===== config.mk =====
export PLATFORM = asap7
export DESIGN_NAME = stopwatch_tick_ctrl
export DESIGN_NICKNAME = d
export VERILOG_FILES = /design/src/rtl/stopwatch_pkg.sv /design/src/rtl/btn_edge_sync.sv /design/src/rtl/stopwatch_tick_ctrl.sv
export SDC_FILE = /design/constraint.sdc
export NUM_CORES = 1
export LEC_CHECK = 0
export ABC_AREA = 1
export BUFFER_PORTS_ARGS = -buffer_cell BUFx2_ASAP7_75t_R
export CAP_MARGIN = 0
export CORE_MARGIN = 1
export CORE_UTILIZATION = 40
export CORNER = BC
export CTS_CLUSTER_DIAMETER = 40
export CTS_CLUSTER_SIZE = 40
export DETAILED_ROUTE_END_ITERATION = 12
export HOLD_SLACK_MARGIN = 6.0
export PLACE_DENSITY_LB_ADDON = 0.1
export SLEW_MARGIN = 10
export SYNTH_ARGS = -nofsm -noshare
export SYNTH_HDL_FRONTEND = slang
export SYNTH_SLANG_ARGS = --single-unit

===== constraint.sdc =====
# times in ps, capacitances in fF
create_clock -name clock -period 240 [get_ports clock]
set_input_delay 48 -clock clock [delete_from_list [all_inputs] [get_ports clock]]
set_output_delay 48 -clock clock [all_outputs]
set_load 2 [all_outputs]

===== src/rtl/stopwatch_pkg.sv =====
// Shared definitions for the stopwatch tick controller.
//   sw_state_e      : controller states IDLE / RUN / PAUSE
//   DIVISOR_DEFAULT : default number of clock cycles per count tick
package stopwatch_pkg;

    typedef enum logic [1:0] {
        IDLE  = 2'd0,
        RUN   = 2'd1,
        PAUSE = 2'd2
    } sw_state_e;

    localparam int unsigned DIVISOR_DEFAULT = 10_000_000;

endpackage


===== src/rtl/btn_edge_sync.sv =====
// Button conditioner: two-flop synchronizer, a history flop and a
// rising-edge detector producing a one-cycle press event.
// Ports:
//   clock : rising-edge clock
//   reset : synchronous active-high reset
//   btn   : raw button level, asynchronous to clock
//   press : one-cycle pulse when the synchronized level goes 0 -> 1
module btn_edge_sync
    import stopwatch_pkg::*;
(
    input  logic clock,
    input  logic reset,
    input  logic btn,
    output logic press
);

    logic meta_q, meta_d;
    logic sync_q, sync_d;
    logic hist_q, hist_d;

    always_comb begin
        meta_d = btn;
        sync_d = meta_q;
        hist_d = sync_q;
    end

    // All flops reset to 1 so a button held through reset looks like a
    // level that was already high: no event until released and pressed.
    always_ff @(posedge clock) begin
        if (reset) begin
            meta_q <= 1'b1;
            sync_q <= 1'b1;
            hist_q <= 1'b1;
        end else begin
            meta_q <= meta_d;
            sync_q <= sync_d;
            hist_q <= hist_d;
        end
    end

    assign press = sync_q & ~hist_q;

endmodule


===== src/rtl/stopwatch_tick_ctrl.sv =====
// Stopwatch tick controller: start/stop and clear buttons drive an
// IDLE/RUN/PAUSE state machine; a prescaler running only in RUN emits a
// count-enable pulse every DIVISOR run cycles.
// Ports:
//   clock   : rising-edge clock
//   reset   : synchronous active-high reset
//   btn_ss  : start/stop button level (asynchronous)
//   btn_clr : clear button level (asynchronous)
//   inc     : one-cycle count-enable pulse to the units counter
//   clr     : one-cycle clear pulse to all downstream counters
//   running : high while in RUN
//   paused  : high while in PAUSE
module stopwatch_tick_ctrl
    import stopwatch_pkg::*;
#(
    parameter int unsigned DIVISOR = DIVISOR_DEFAULT
) (
    input  logic clock,
    input  logic reset,
    input  logic btn_ss,
    input  logic btn_clr,
    output logic inc,
    output logic clr,
    output logic running,
    output logic paused
);

    localparam int unsigned PRESC_W = $clog2(DIVISOR);
    localparam logic [PRESC_W-1:0] PRESC_MAX = PRESC_W'(DIVISOR - 1);

    sw_state_e          state_q, state_d;
    logic [PRESC_W-1:0] presc_q, presc_d;
    logic               clr_q, clr_d;
    logic               ss_ev, clr_ev;

    btn_edge_sync u_sync_ss (
        .clock (clock),
        .reset (reset),
        .btn   (btn_ss),
        .press (ss_ev)
    );

    btn_edge_sync u_sync_clr (
        .clock (clock),
        .reset (reset),
        .btn   (btn_clr),
        .press (clr_ev)
    );

    // Next state and clear pulse. Clear has priority in IDLE and PAUSE;
    // RUN ignores clear entirely so start/stop always wins there.
    always_comb begin
        state_d = state_q;
        clr_d   = 1'b0;
        unique case (state_q)
            IDLE: begin
                if (clr_ev) begin
                    clr_d = 1'b1;
                end else if (ss_ev) begin
                    state_d = RUN;
                end
            end
            RUN: begin
                if (ss_ev) begin
                    state_d = PAUSE;
                end
            end
            PAUSE: begin
                if (clr_ev) begin
                    state_d = IDLE;
                    clr_d   = 1'b1;
                end else if (ss_ev) begin
                    state_d = RUN;
                end
            end
            default: state_d = IDLE;
        endcase
    end

    // Prescaler advances on every RUN cycle (including the one in which
    // a pause is accepted), holds across PAUSE, and is cleared on the way
    // into IDLE so a restart always begins a full tick.
    always_comb begin
        presc_d = presc_q;
        if (state_d == IDLE) begin
            presc_d = '0;
        end else if (state_q == RUN) begin
            presc_d = (presc_q == PRESC_MAX) ? '0 : presc_q + PRESC_W'(1);
        end
    end

    always_ff @(posedge clock) begin
        if (reset) begin
            state_q <= IDLE;
            presc_q <= '0;
            clr_q   <= 1'b0;
        end else begin
            state_q <= state_d;
            presc_q <= presc_d;
            clr_q   <= clr_d;
        end
    end

    assign inc     = (state_q == RUN) && (presc_q == PRESC_MAX);
    assign clr     = clr_q;
    assign running = (state_q == RUN);
    assign paused  = (state_q == PAUSE);

endmodule


# --- Word level (Yosys, flattened, before mapping) ---
# Cells that the tools add are included.
totals:
  word_cells: 31
  out_inout_bits: 4
  reg_bits: 33
  in_bits: 4
op_classes:
  n_bitwise: 5
  eq_ne: 3
  n_reduce_logical: 6
  n_addsub: 1
  n_mux: 7
op_table:
  columns: ["op", "n"]
  rows:
  - ["24-bit by 1-bit adder with 24-bit output (second input constant)", 1]
  - ["24-bit == test (second input constant)", 1]
  - ["24-bit two-way mux", 1]
  - ["2-bit two-way mux", 4]
  - ["2-bit one-hot mux with 3 select lines", 1]
  - ["2-bit OR reduction", 3]
  - ["2-bit zero test", 2]
  - ["1-bit inverter", 3]
  - ["1-bit bitwise AND", 2]
  - ["2-bit by 1-bit == test with 1-bit output (second input constant)", 1]
  - ["2-bit == test (second input constant)", 1]
  - ["1-bit logical AND", 1]
  - ["1-bit two-way mux", 1]

# --- Longest topological paths before layout ---
# Gate-level depths: netlist (run 1).
depth:
  word_depth: 7
  depth_mapped: 10
  mapped_depth_nobuf: 9

# --- Cells and area by module ---
# A second synthesis (run 1) with hierarchy kept.
unflattened:
  cells_unflattened: 211
  hier_area_um2: 26.827
modules_own_cells:
  columns: ["module", "cells_per_inst", "n_inst", "seq_area_each_um2", "area_per_inst_um2"]
  rows:
  - ["stopwatch_tick_ctrl", 191, 1, 7.873, 23.678]
  - ["btn_edge_sync", 10, 2, 0.875, 1.575]

# --- Worst setup path before layout (run 1) ---
# OpenSTA, ideal clock, no wires.
synth_path:
  path_type: "register -> register"
  start: "register presc_q[9]"
  end: "register presc_q[22]"
  path_slack_ps: 49.6
  setup_ps: 15.3
  arrival_ps: 175.1
  period_less_slack_ps: 190.4
  n_path_buf: 0
  path_stages_with_launch: 8
  required_ps: 224.7
  cell_sequence: "DFFHQNx1 > NOR2x2 > NAND2x1 > NOR2x1 > NAND3x2 > NOR2x1 > AND2x2 > NOR2x2"
synth_via:
  elab_chain_cells: 2
  elab_cells_between_ends: 3
  classes_between: "add/sub: 1; eq/ne: 1; mux: 1"
synth_rtl:
  columns: ["item", "line_no", "text"]
  rows:
  - ["start, declared", "stopwatch_tick_ctrl.sv:32", "logic [PRESC_W-1:0] presc_q, presc_d;"]
  - ["start signal, assigned", "stopwatch_tick_ctrl.sv:99", "presc_q <= presc_d;"]
  - ["24-bit by 1-bit adder with 24-bit output / 24-bit == test (equally long branches)", "stopwatch_tick_ctrl.sv:88", "presc_d = (presc_q == PRESC_MAX) ? '0 : presc_q + PRESC_W'(1);"]
  - ["24-bit two-way mux (*)", "stopwatch_tick_ctrl.sv:88", null]
# Every way passes the cells marked *; elsewhere a longest branch is shown, timed or not.
# A chain may end at the register's enable or synchronous reset.

# --- Worst setup path after layout (run 1) ---
layout_path:
  start: "register presc_q[13]"
  end: "output inc"
layout_via:
  elab_chain_cells: 2
layout_rtl:
  columns: ["item", "line_no", "text"]
  rows:
  - ["24-bit == test", "stopwatch_tick_ctrl.sv:104", "assign inc = (state_q == RUN) && (presc_q == PRESC_MAX);"]
  - ["1-bit logical AND", "stopwatch_tick_ctrl.sv:104", null]
  - ["end, declared", "stopwatch_tick_ctrl.sv:22", "output logic inc,"]
# No other way between the ends.

==> metrics.log, run 1 <==
INFO  metric slew_violations = 0
INFO  metric post-place-cells = 282
INFO  metric route.m4.wl = 12 um
INFO  metric worst_clock_skew = 2.81 ps
INFO  metric drt-wirelength-per-cell = 1.40 um
INFO  metric drt_pass_1_iters = 2
INFO  metric worst-endpoint-arrival = 183 ps
INFO  metric maxClockFrequency = 4.34 GHz
INFO  metric fin_nets = 235
INFO  metric slew-limit-headroom = 0.852
INFO  metric cellLeakagePower = 18.1 nW
INFO  metric cts.clk_slew.worst_paths = 25 ps
INFO  metric power.density_cell_area = 14100 nW/um^2
INFO  metric worst-path-stages = 7
INFO  metric hold_depth = 2
INFO  metric post_route_cells_drive_above_1_share = 0.284
INFO  metric critical_path.slowest_cell = DFFHQNx1
INFO  metric cts_max_level = 2
INFO  metric worst_r2r_path_depth = 8
INFO  metric commonest_cells_after_routing_fill_and_taps_aside = NOR2x1, DFFHQNx1, NAND2x1, INVx1, NOR2x2
INFO  metric synth.ff_latch_count = 33
INFO  metric cp_data_required_time = 192 ps
INFO  metric setup.worst_path.start_class = register
INFO  metric post_detailed_route_via_to_cell_ratio = 5.30
INFO  metric timing.final.setup_violations = 0
INFO  metric post_layout_nonfiller_instances = 292
INFO  metric hpwlAfterDp = 329 um
INFO  metric fill_cells = 363
INFO  metric placementRows = 30
INFO  metric core = 67.8 sq um
INFO  metric yosys-top-cells-area = DFFHQNx1, NOR2x1, NAND2x1, NOR2x2, NAND3x1
INFO  metric wire_length_of_the_first_global_routing_pass = 695 um
INFO  metric critPathBufInv = 2
INFO  metric cts.path.max_buffers = 2
INFO  metric post_synth_inst_count = 217
INFO  metric synth.top_cell.area_share = 0.340
INFO  metric vias = 1549
INFO  metric layout_min_cycle_time = 231 ps
INFO  metric clkSinkCount = 33
INFO  metric synth_area_per_cell = 0.130 sq um
INFO  metric mappedNetlistArea = 28.3 sq um
INFO  metric maxCapViolations = 0
INFO  metric m3WireLength = 184 um
INFO  metric initial_core_util = 0.418
INFO  metric drt_wl_total = 408 um
INFO  metric yosysWarnings = 1
INFO  metric dieArea = 108 sq um
INFO  metric clk_latency = 39 ps
INFO  metric cts-buffers-inserted = 5
INFO  metric initialDrtViolationCount = 7
INFO  metric final_min_period_over_clock_period = 0.961
INFO  metric placement.io_buffers = 7
INFO  metric synth_largest_area_cell = DFFHQNx1
INFO  metric cp_cell_sequence = INVx1 > NOR2x1 > NAND2x1 > NOR2x1 > NAND2x2 > NOR2x2 > BUFx2
INFO  metric clock-root-buffer = BUFx2
INFO  metric result_of_the_run = finished, final reports clean
INFO  metric critical-path-top-delay-family = flip-flops
INFO  metric final.setup.tns = 0 ps
INFO  metric globalRouteOverflowTotal = 0
INFO  metric synth-seq-area-share = 0.340
INFO  metric dieWidth = 10.4 um
INFO  metric setup_repair_after_global_routing_missed_its_margin = false
INFO  metric critical_path.endpoint_type = primary output
INFO  metric via_count_of_the_first_global_routing_pass = 1546
INFO  metric cell_with_the_most_instances_on_the_worst_path = NOR2x1
INFO  metric timing_worst_setup_path_type = register to primary output
INFO  metric cts_tree = done
INFO  metric tightestPinTransition = 47.5 ps
INFO  metric syn-num-nets = 221
INFO  metric design.portCount = 8
INFO  metric place.gp.congestion = 0.523
INFO  metric antenna_cells_inserted = 0
INFO  metric path_max_fanout = 5
INFO  metric syn2layout_area_growth = 11.8%
INFO  metric post_synth_num_cell_types = 28
INFO  metric timing.hold.worst.class = primary input to register
INFO  metric drc = 0
INFO  metric grt_start_max_net_pins = 12
INFO  metric cts_hold_buffers = 0
INFO  metric finalHoldViolations = 0
INFO  metric wl_m2 = 202 um
INFO  metric global_route.usage.total = 0.0507
INFO  metric route.antenna.remaining_nets = 0
INFO  metric max_stage_delay = 56 ps
INFO  metric final_core_util = 0.467
INFO  metric die-height = 10.4 um
INFO  metric power.ir.vdd_worst = 3280 uV
[metrics by stage]
step	area (sq um)	setup slack (ps)	power [W]	hold WS (ps)
3_5_place_dp	30.2	30.6	0.000237	30.6
3_3_place_gp	30.2	33.8	0.000237	30.5
2_1_floorplan	28.3	49.6	0.000236	30.4
6_report	31.7	9.35	0.000447	20.7
4_1_cts	31.5	3.57	0.000450	19.4
5_1_grt	31.7	0.102	0.000457	17.4
[cell type report]
| cell class | instances | area, sq um | area share |
|---|---|---|---|
| multi-input combinational | 148 | 16.6 | 0.524 |
| sequential | 33 | 9.65 | 0.305 |
| tap | 60 | 1.75 | 0.0552 |
| inverter | 33 | 1.62 | 0.0511 |
| clock buffer | 8 | 1.27 | 0.0401 |
| timing repair buffer | 10 | 0.773 | 0.0244 |
[logic make-up after synthesis]
| logic type | after synthesis | share of synthesized area |
|---|---|---|
| DFF | 33 | 0.340 |
| AOI/OAI and AO/OA | 29 | 0.119 |
| xor gates and xnor gates | 4 | 0.0232 |
| buffers and inverters | 36 | 0.0736 |
| and+or+nand+nor | 115 | 0.444 |
[cell usage after synthesis (all sizes together)]
master and n:
AOI211 2, NOR2 47, BUF 3, NAND3 12
XOR2 3, DFFHQN 33, INV 33, OR4 2
AND3 6, AND4 2, OAI21 13, XNOR2 1
AOI21 8, NAND2 31, OA21 3, AO21 3
OR2 3, AND2 9, NOR3 3
[power by group]
group           total, W  internal, W  switching [W]
Clock           0.000218     0.000140      0.0000783
Combinational  0.0000197   0.00000606      0.0000136
Sequential      0.000209     0.000208     0.00000177
Total           0.000447     0.000353      0.0000937
[flip-flops by register name, summed over array words and instances (netlist names)]
register           flops
presc_q               24
state_q                2
clr                    1
u_sync_clr.hist_d      1
u_sync_clr.hist_q      1
u_sync_clr.meta_q      1
u_sync_ss.hist_d       1
u_sync_ss.hist_q       1
u_sync_ss.meta_q       1
[worst paths after layout]
path | from | to | slack, ps
hold / removal | btn_clr | u_sync_clr.meta_q | 21
setup / recovery | presc_q[13] | inc | 9
hold reg to reg | u_sync_clr.meta_q | u_sync_clr.hist_d | 31
setup reg to reg | state_q[0] | presc_q[13] | 28
[worst register-to-register path, stage by stage (launching register included)]
cell and delay [ps]:
DFFHQNx1 55, NOR2x2 16, BUFx3 28, AOI21x1 15, NOR2x2 12, NOR2x2 20
INVx2 29, OAI21x1 17, AOI21x1 11
[routing by layer]
metal / vias to the layer above / part of all wire / GRT usage
M3: 21 / 0.45 / 0.0906
M7: - / 0 / 0
M2: 819 / 0.50 / 0.122
M5: 0 / 0.022 / 0.0173
M4: 10 / 0.029 / 0.0188
M6: 0 / 0 / 0
M1: 699 / - / -
[what timing repair did]
action	CTS	global route
pin swaps	1	0
setup buffers	1	1
setup endpoints to repair	1	1
resized for setup	0	3
No activity file was read; power rests on OpenSTA's default activity.
==> inputs of run 2 (changes only) <==
--- a/config.mk
+++ b/config.mk
@@ -9,7 +9,7 @@
 export BUFFER_PORTS_ARGS = -buffer_cell BUFx2_ASAP7_75t_R
 export CAP_MARGIN = 0
 export CORE_MARGIN = 1
-export CORE_UTILIZATION = 40
+export CORE_UTILIZATION = 33
 export CORNER = BC
 export CTS_CLUSTER_DIAMETER = 40
 export CTS_CLUSTER_SIZE = 40
==> metrics.log, run 2 (synthesis results as in run 1) <==
INFO  metric placement.io_buffers = 7
INFO  metric clk_latency = 40 ps
INFO  metric slew-limit-headroom = 0.850
INFO  metric final.hold.worst_slack = 19.0 ps
INFO  metric maxClockFrequency = 4.36 GHz
INFO  metric dieArea = 127 sq um
INFO  metric timing_worst_setup_path_type = register to primary output
INFO  metric power.density_cell_area = 12800 nW/um^2
INFO  metric grt_start_max_net_pins = 13
INFO  metric globalRouteOverflowTotal = 0
INFO  metric worst_r2r_path_depth = 9
INFO  metric initial_core_util = 0.334
INFO  metric setup_slack = 10.4 ps
INFO  metric design.portCount = 8
INFO  metric cts_tree = done
INFO  metric tightestPinTransition = 47.9 ps
INFO  metric clock-root-buffer = BUFx2
INFO  metric die-height = 11.3 um
INFO  metric vias = 1619
INFO  metric drc = 0
INFO  metric antenna_cells_inserted = 0
INFO  metric final_min_period_over_clock_period = 0.957
INFO  metric clkSinkCount = 33
INFO  metric syn2layout_area_growth = 11.7%
INFO  metric post_detailed_route_via_to_cell_ratio = 5.40
INFO  metric setup_repair_after_global_routing_missed_its_margin = false
INFO  metric placementRows = 34
INFO  metric largest_register_ff_count = 24
INFO  metric regToRegStartpoint = state_q[1]
INFO  metric worst_clock_skew = 4.21 ps
INFO  metric critical_path.startpoint = presc_q[4]
INFO  metric post-place-cells = 290
INFO  metric wire_length_of_the_first_global_routing_pass = 738 um
INFO  metric worst-endpoint-arrival = 182 ps
INFO  metric layout_min_cycle_time = 230 ps
INFO  metric finalHoldViolations = 0
INFO  metric cts_hold_buffers = 0
INFO  metric core = 84.8 sq um
INFO  metric cts-buffers-inserted = 5
INFO  metric commonest_cells_after_routing_fill_and_taps_aside = NOR2x1, DFFHQNx1, NAND2x1, INVx1, NOR2x2
INFO  metric drt_pass_1_iters = 3
INFO  metric layout_commonest_cell = NOR2x1
INFO  metric cts_max_level = 2
INFO  metric critical_path.endpoint = inc
INFO  metric biggestRegsByFlops = presc_q x24, state_q x2
INFO  metric via_count_of_the_first_global_routing_pass = 1531
INFO  metric result_of_the_run = finished, final reports clean
INFO  metric fin_nets = 235
INFO  metric place.gp.congestion = 0.557
INFO  metric power.ir.vdd_worst = 3300 uV
INFO  metric top_register = presc_q
INFO  metric dp_slack = 28.8 ps
INFO  metric drt_wl_total = 436 um
INFO  metric critical_path.endpoint_type = primary output
INFO  metric cp_data_required_time = 192 ps
INFO  metric cts.clk_slew.worst_paths = 28 ps
INFO  metric hold_depth = 2
INFO  metric post_layout_nonfiller_instances = 300
INFO  metric slew_violations = 0
INFO  metric global_route.usage.total = 0.0473
INFO  metric route.antenna.remaining_nets = 0
INFO  metric drt-wirelength-per-cell = 1.45 um
INFO  metric cellLeakagePower = 17.8 nW
INFO  metric path_max_fanout = 4
INFO  metric timing.hold.worst.class = primary input to register
INFO  metric hpwlAfterDp = 345 um
INFO  metric maxCapViolations = 0
INFO  metric timing.final.setup_violations = 0
INFO  metric dieWidth = 11.3 um
INFO  metric initialDrtViolationCount = 36
INFO  metric regToRegEndpoint = presc_q[13]
INFO  metric final.setup.tns = 0 ps
INFO  metric post_route_cells_drive_above_1_share = 0.289
INFO  metric reg2reg_setup_slack = 27 ps
INFO  metric cts.path.max_buffers = 2
INFO  metric setup.worst_path.start_class = register
-- run 2: cell count changes in the layout (fill, tap and decap cells not counted), sizes merged --
cell / before / now
BUF: 18 / 16
INV: 33 / 35
-- run 2: stage by stage --
stage	utilization	power, W	instance area, sq um
after CTS	0.371	0.000407	31.5
after floorplan	-	0.000236	28.3
final	0.373	0.000403	31.6
after global routing	0.373	0.000414	31.6
after detailed placement	0.359	0.000238	30.4
after global placement	0.359	0.000238	30.4
-- run 2: cell type report --
class                   count  area, sq um
clock buffers               6        0.802
clock inverters             2        0.175
fillers                   428         53.1
inverters                  33         1.62
multi-input cells         148         16.6
flip-flops and latches     33         9.67
well taps                  68         1.98
repair buffers             10        0.773
-- run 2: routing by layer --
layer | vias up | global-route usage | routed length, um
M7 | - | 0 | 0
M6 | 0 | 0 | 0
M5 | 0 | 0.0121 | 7
M4 | 7 | 0.0171 | 15
M3 | 23 | 0.0840 | 198
M2 | 890 | 0.119 | 215
M1 | 699 | - | -
-- run 2: where the power goes --
part	internal [W]	switching, W	leakage, nW	total [W]
Combinational	0.00000602	0.0000137	11.6	0.0000198
Clock	0.0000896	0.0000846	0.805	0.000174
Sequential	0.000208	0.00000179	5.39	0.000210
-- run 2: how the worst min path moves through the flow --
stage / start / to / slack, ps
floorplan: u_sync_clr.meta_q / u_sync_clr.hist_d / 30
global placement: u_sync_ss.meta_q / u_sync_ss.hist_d / 31
detailed placement: u_sync_clr.meta_q / u_sync_clr.hist_d / 31
CTS: btn_ss / u_sync_ss.meta_q / 18
global route: btn_ss / u_sync_ss.meta_q / 16
finish: btn_ss / u_sync_ss.meta_q / 19
-- run 2: worst max-delay path, stage by stage, from the launching register on --
cell and delay, ps:
DFFHQNx2 53, NOR2x1 19, AND2x2 22, NAND3x1 15
NOR2x2 14, BUFx2 18
-- run 2: repair_timing --
item	in CTS	in global routing
setup buffers	1	1
setup endpoints to repair	1	1
resized for setup	0	4
pin swaps	1	1
==> inputs of run 3 (changes only) <==
==> constraint.sdc (replaced) <==
# times in ps, capacitances in fF
create_clock -name clock -period 210 [get_ports clock]
set_input_delay 42 -clock clock [delete_from_list [all_inputs] [get_ports clock]]
set_output_delay 42 -clock clock [all_outputs]
set_load 2 [all_outputs]
==> metrics.log, run 3 (synthesis results as in run 1) <==
INFO  metric power.density_cell_area = 13800 nW/um^2
INFO  metric power.ir.vdd_worst = 3100 uV
INFO  metric initial_core_util = 0.334
INFO  metric layout_min_cycle_time = 212 ps
INFO  metric globalRouteOverflowTotal = 0
INFO  metric final.hold.worst_slack = 12.9 ps
INFO  metric setup_repair_after_global_routing_missed_its_margin = true
INFO  metric drt_wl_total = 463 um
INFO  metric biggestRegsByFlops = presc_q x24, state_q x2
INFO  metric maxClockFrequency = 4.71 GHz
INFO  metric largest_register_ff_count = 24
INFO  metric slew_violations = 0
INFO  metric drt-wirelength-per-cell = 1.44 um
INFO  metric post_layout_nonfiller_instances = 321
INFO  metric placement.io_buffers = 7
INFO  metric regToRegStartpoint = presc_q[10]
INFO  metric worst_clock_skew = 4.40 ps
INFO  metric dieWidth = 11.3 um
INFO  metric setup_slack = -2.12 ps
INFO  metric via_count_of_the_first_global_routing_pass = 1702
INFO  metric cts_tree = done
INFO  metric clock-root-buffer = BUFx2
INFO  metric drt_pass_1_iters = 3
INFO  metric vias = 1698
INFO  metric wire_length_of_the_first_global_routing_pass = 784 um
INFO  metric setup.worst_path.start_class = register
INFO  metric post_detailed_route_via_to_cell_ratio = 5.29
INFO  metric cts_max_level = 2
INFO  metric drc = 0
INFO  metric antenna_cells_inserted = 0
INFO  metric finalHoldViolations = 0
INFO  metric worstHoldEndpoint = u_sync_clr.meta_q
INFO  metric result_of_the_run = finished, violations left
INFO  metric cts_hold_buffers = 0
INFO  metric timing.final.setup_violations = 1
INFO  metric maxCapViolations = 0
INFO  metric initialDrtViolationCount = 25
INFO  metric p_total = 0.000464 W
INFO  metric hold_depth = 2
INFO  metric global_route.usage.total = 0.0498
INFO  metric cts.path.max_buffers = 2
INFO  metric place.gp.congestion = 0.548
INFO  metric cellLeakagePower = 20.9 nW
INFO  metric placementRows = 34
INFO  metric syn2layout_area_growth = 18.7%
INFO  metric critical_path.endpoint_type = primary output
INFO  metric cts-buffers-inserted = 5
INFO  metric path_max_fanout = 2
INFO  metric final_core_util = 0.396
INFO  metric final.setup.tns = -2.12 ps
INFO  metric design.portCount = 8
INFO  metric slew-limit-headroom = 0.850
INFO  metric post_route_cells_drive_above_1_share = 0.360
INFO  metric dieArea = 127 sq um
INFO  metric clkSinkCount = 33
INFO  metric regToRegEndpoint = presc_q[22]
INFO  metric fin_nets = 256
INFO  metric route.antenna.remaining_nets = 0
INFO  metric timing.hold.worst.start = btn_clr
INFO  metric cp_data_required_time = 168 ps
INFO  metric tightestPinTransition = 48.0 ps
INFO  metric die-height = 11.3 um
INFO  metric reg2reg_setup_slack = 12 ps
INFO  metric grt_start_max_net_pins = 13
INFO  metric core = 84.8 sq um
INFO  metric cts.clk_slew.worst_paths = 29 ps
INFO  metric top_register = presc_q
INFO  metric final_min_period_over_clock_period = 1.01
INFO  metric worst-endpoint-arrival = 170 ps
INFO  metric post-place-cells = 298
INFO  metric hpwlAfterDp = 359 um
INFO  metric clk_latency = 40 ps
INFO  metric timing.hold.worst.class = primary input to register
INFO  metric violations = setup timing
INFO  metric fill_cells = 443
INFO  metric worst_r2r_path_depth = 8
INFO  metric timing_worst_setup_path_type = register to primary output
INFO  metric commonest_cells_after_routing_fill_and_taps_aside = NOR2x1, DFFHQNx1, NAND2x1, INVx1, BUFx3
run 3: layout make-up:
class                      instances  area (sq um)  share of cell area
multi-input combinational        148          16.7               0.498
inverter                          33          1.63              0.0486
tap                               68          1.98              0.0590
timing repair buffer              31          2.62              0.0781
sequential                        33          9.67               0.288
clock inverter                     2         0.175             0.00521
clock buffer                       6         0.802              0.0239
run 3: critical path, cell delays in order (launching register included):
cell and delay (ps):
DFFHQNx2 48, INVx2 8, NOR2x1 8, NAND2x1 12
NOR2x1 15, NAND2x2 13, NOR2x2 10, BUFx3 15
run 3: routing by layer:
layer | routed length (um) | vias to the layer above | GRT usage | part of all wire
M1 | - | 740 | - | -
M2 | 225 | 921 | 0.122 | 0.49
M3 | 213 | 28 | 0.0917 | 0.46
M4 | 15 | 9 | 0.0161 | 0.032
M5 | 8 | 0 | 0.0134 | 0.017
M6 | 0 | 0 | 0 | 0
M7 | 0 | - | 0 | 0
run 3: repair_timing:
| action | CTS | global route |
|---|---|---|
| pin swaps | 5 | 3 |
| resized for setup | 7 | 1 |
| setup endpoints to repair | 2 | 1 |
| setup buffers | 15 | 1 |
run 3: power by group:
part | switching, W | total (W) | internal [W]
Sequential | 0.00000166 | 0.000239 | 0.000237
Clock | 0.0000979 | 0.000200 | 0.000102
Combinational | 0.0000163 | 0.0000247 | 0.00000833
run 3: stage by stage:
stage | instance area (sq um) | setup WS (ps)
after floorplan | 28.3 | 19.6
after global placement | 31.1 | 20.7
after detailed placement | 31.1 | 20.0
after CTS | 33.5 | -5.47
after global routing | 33.6 | -12.2
final | 33.6 | -2.12
run 3: worst max-delay path by stage:
stage | startpoint | end | slack (ps) | cells past startpoint
4_1_cts | presc_q[11] | inc | -5 | 7
3_3_place_gp | state_q[1] | presc_q[22] | 21 | 8
3_5_place_dp | state_q[1] | presc_q[22] | 20 | 8
2_1_floorplan | presc_q[9] | presc_q[22] | 20 | 7
6_report | presc_q[13] | inc | -2 | 7
5_1_grt | presc_q[13] | inc | -12 | 7
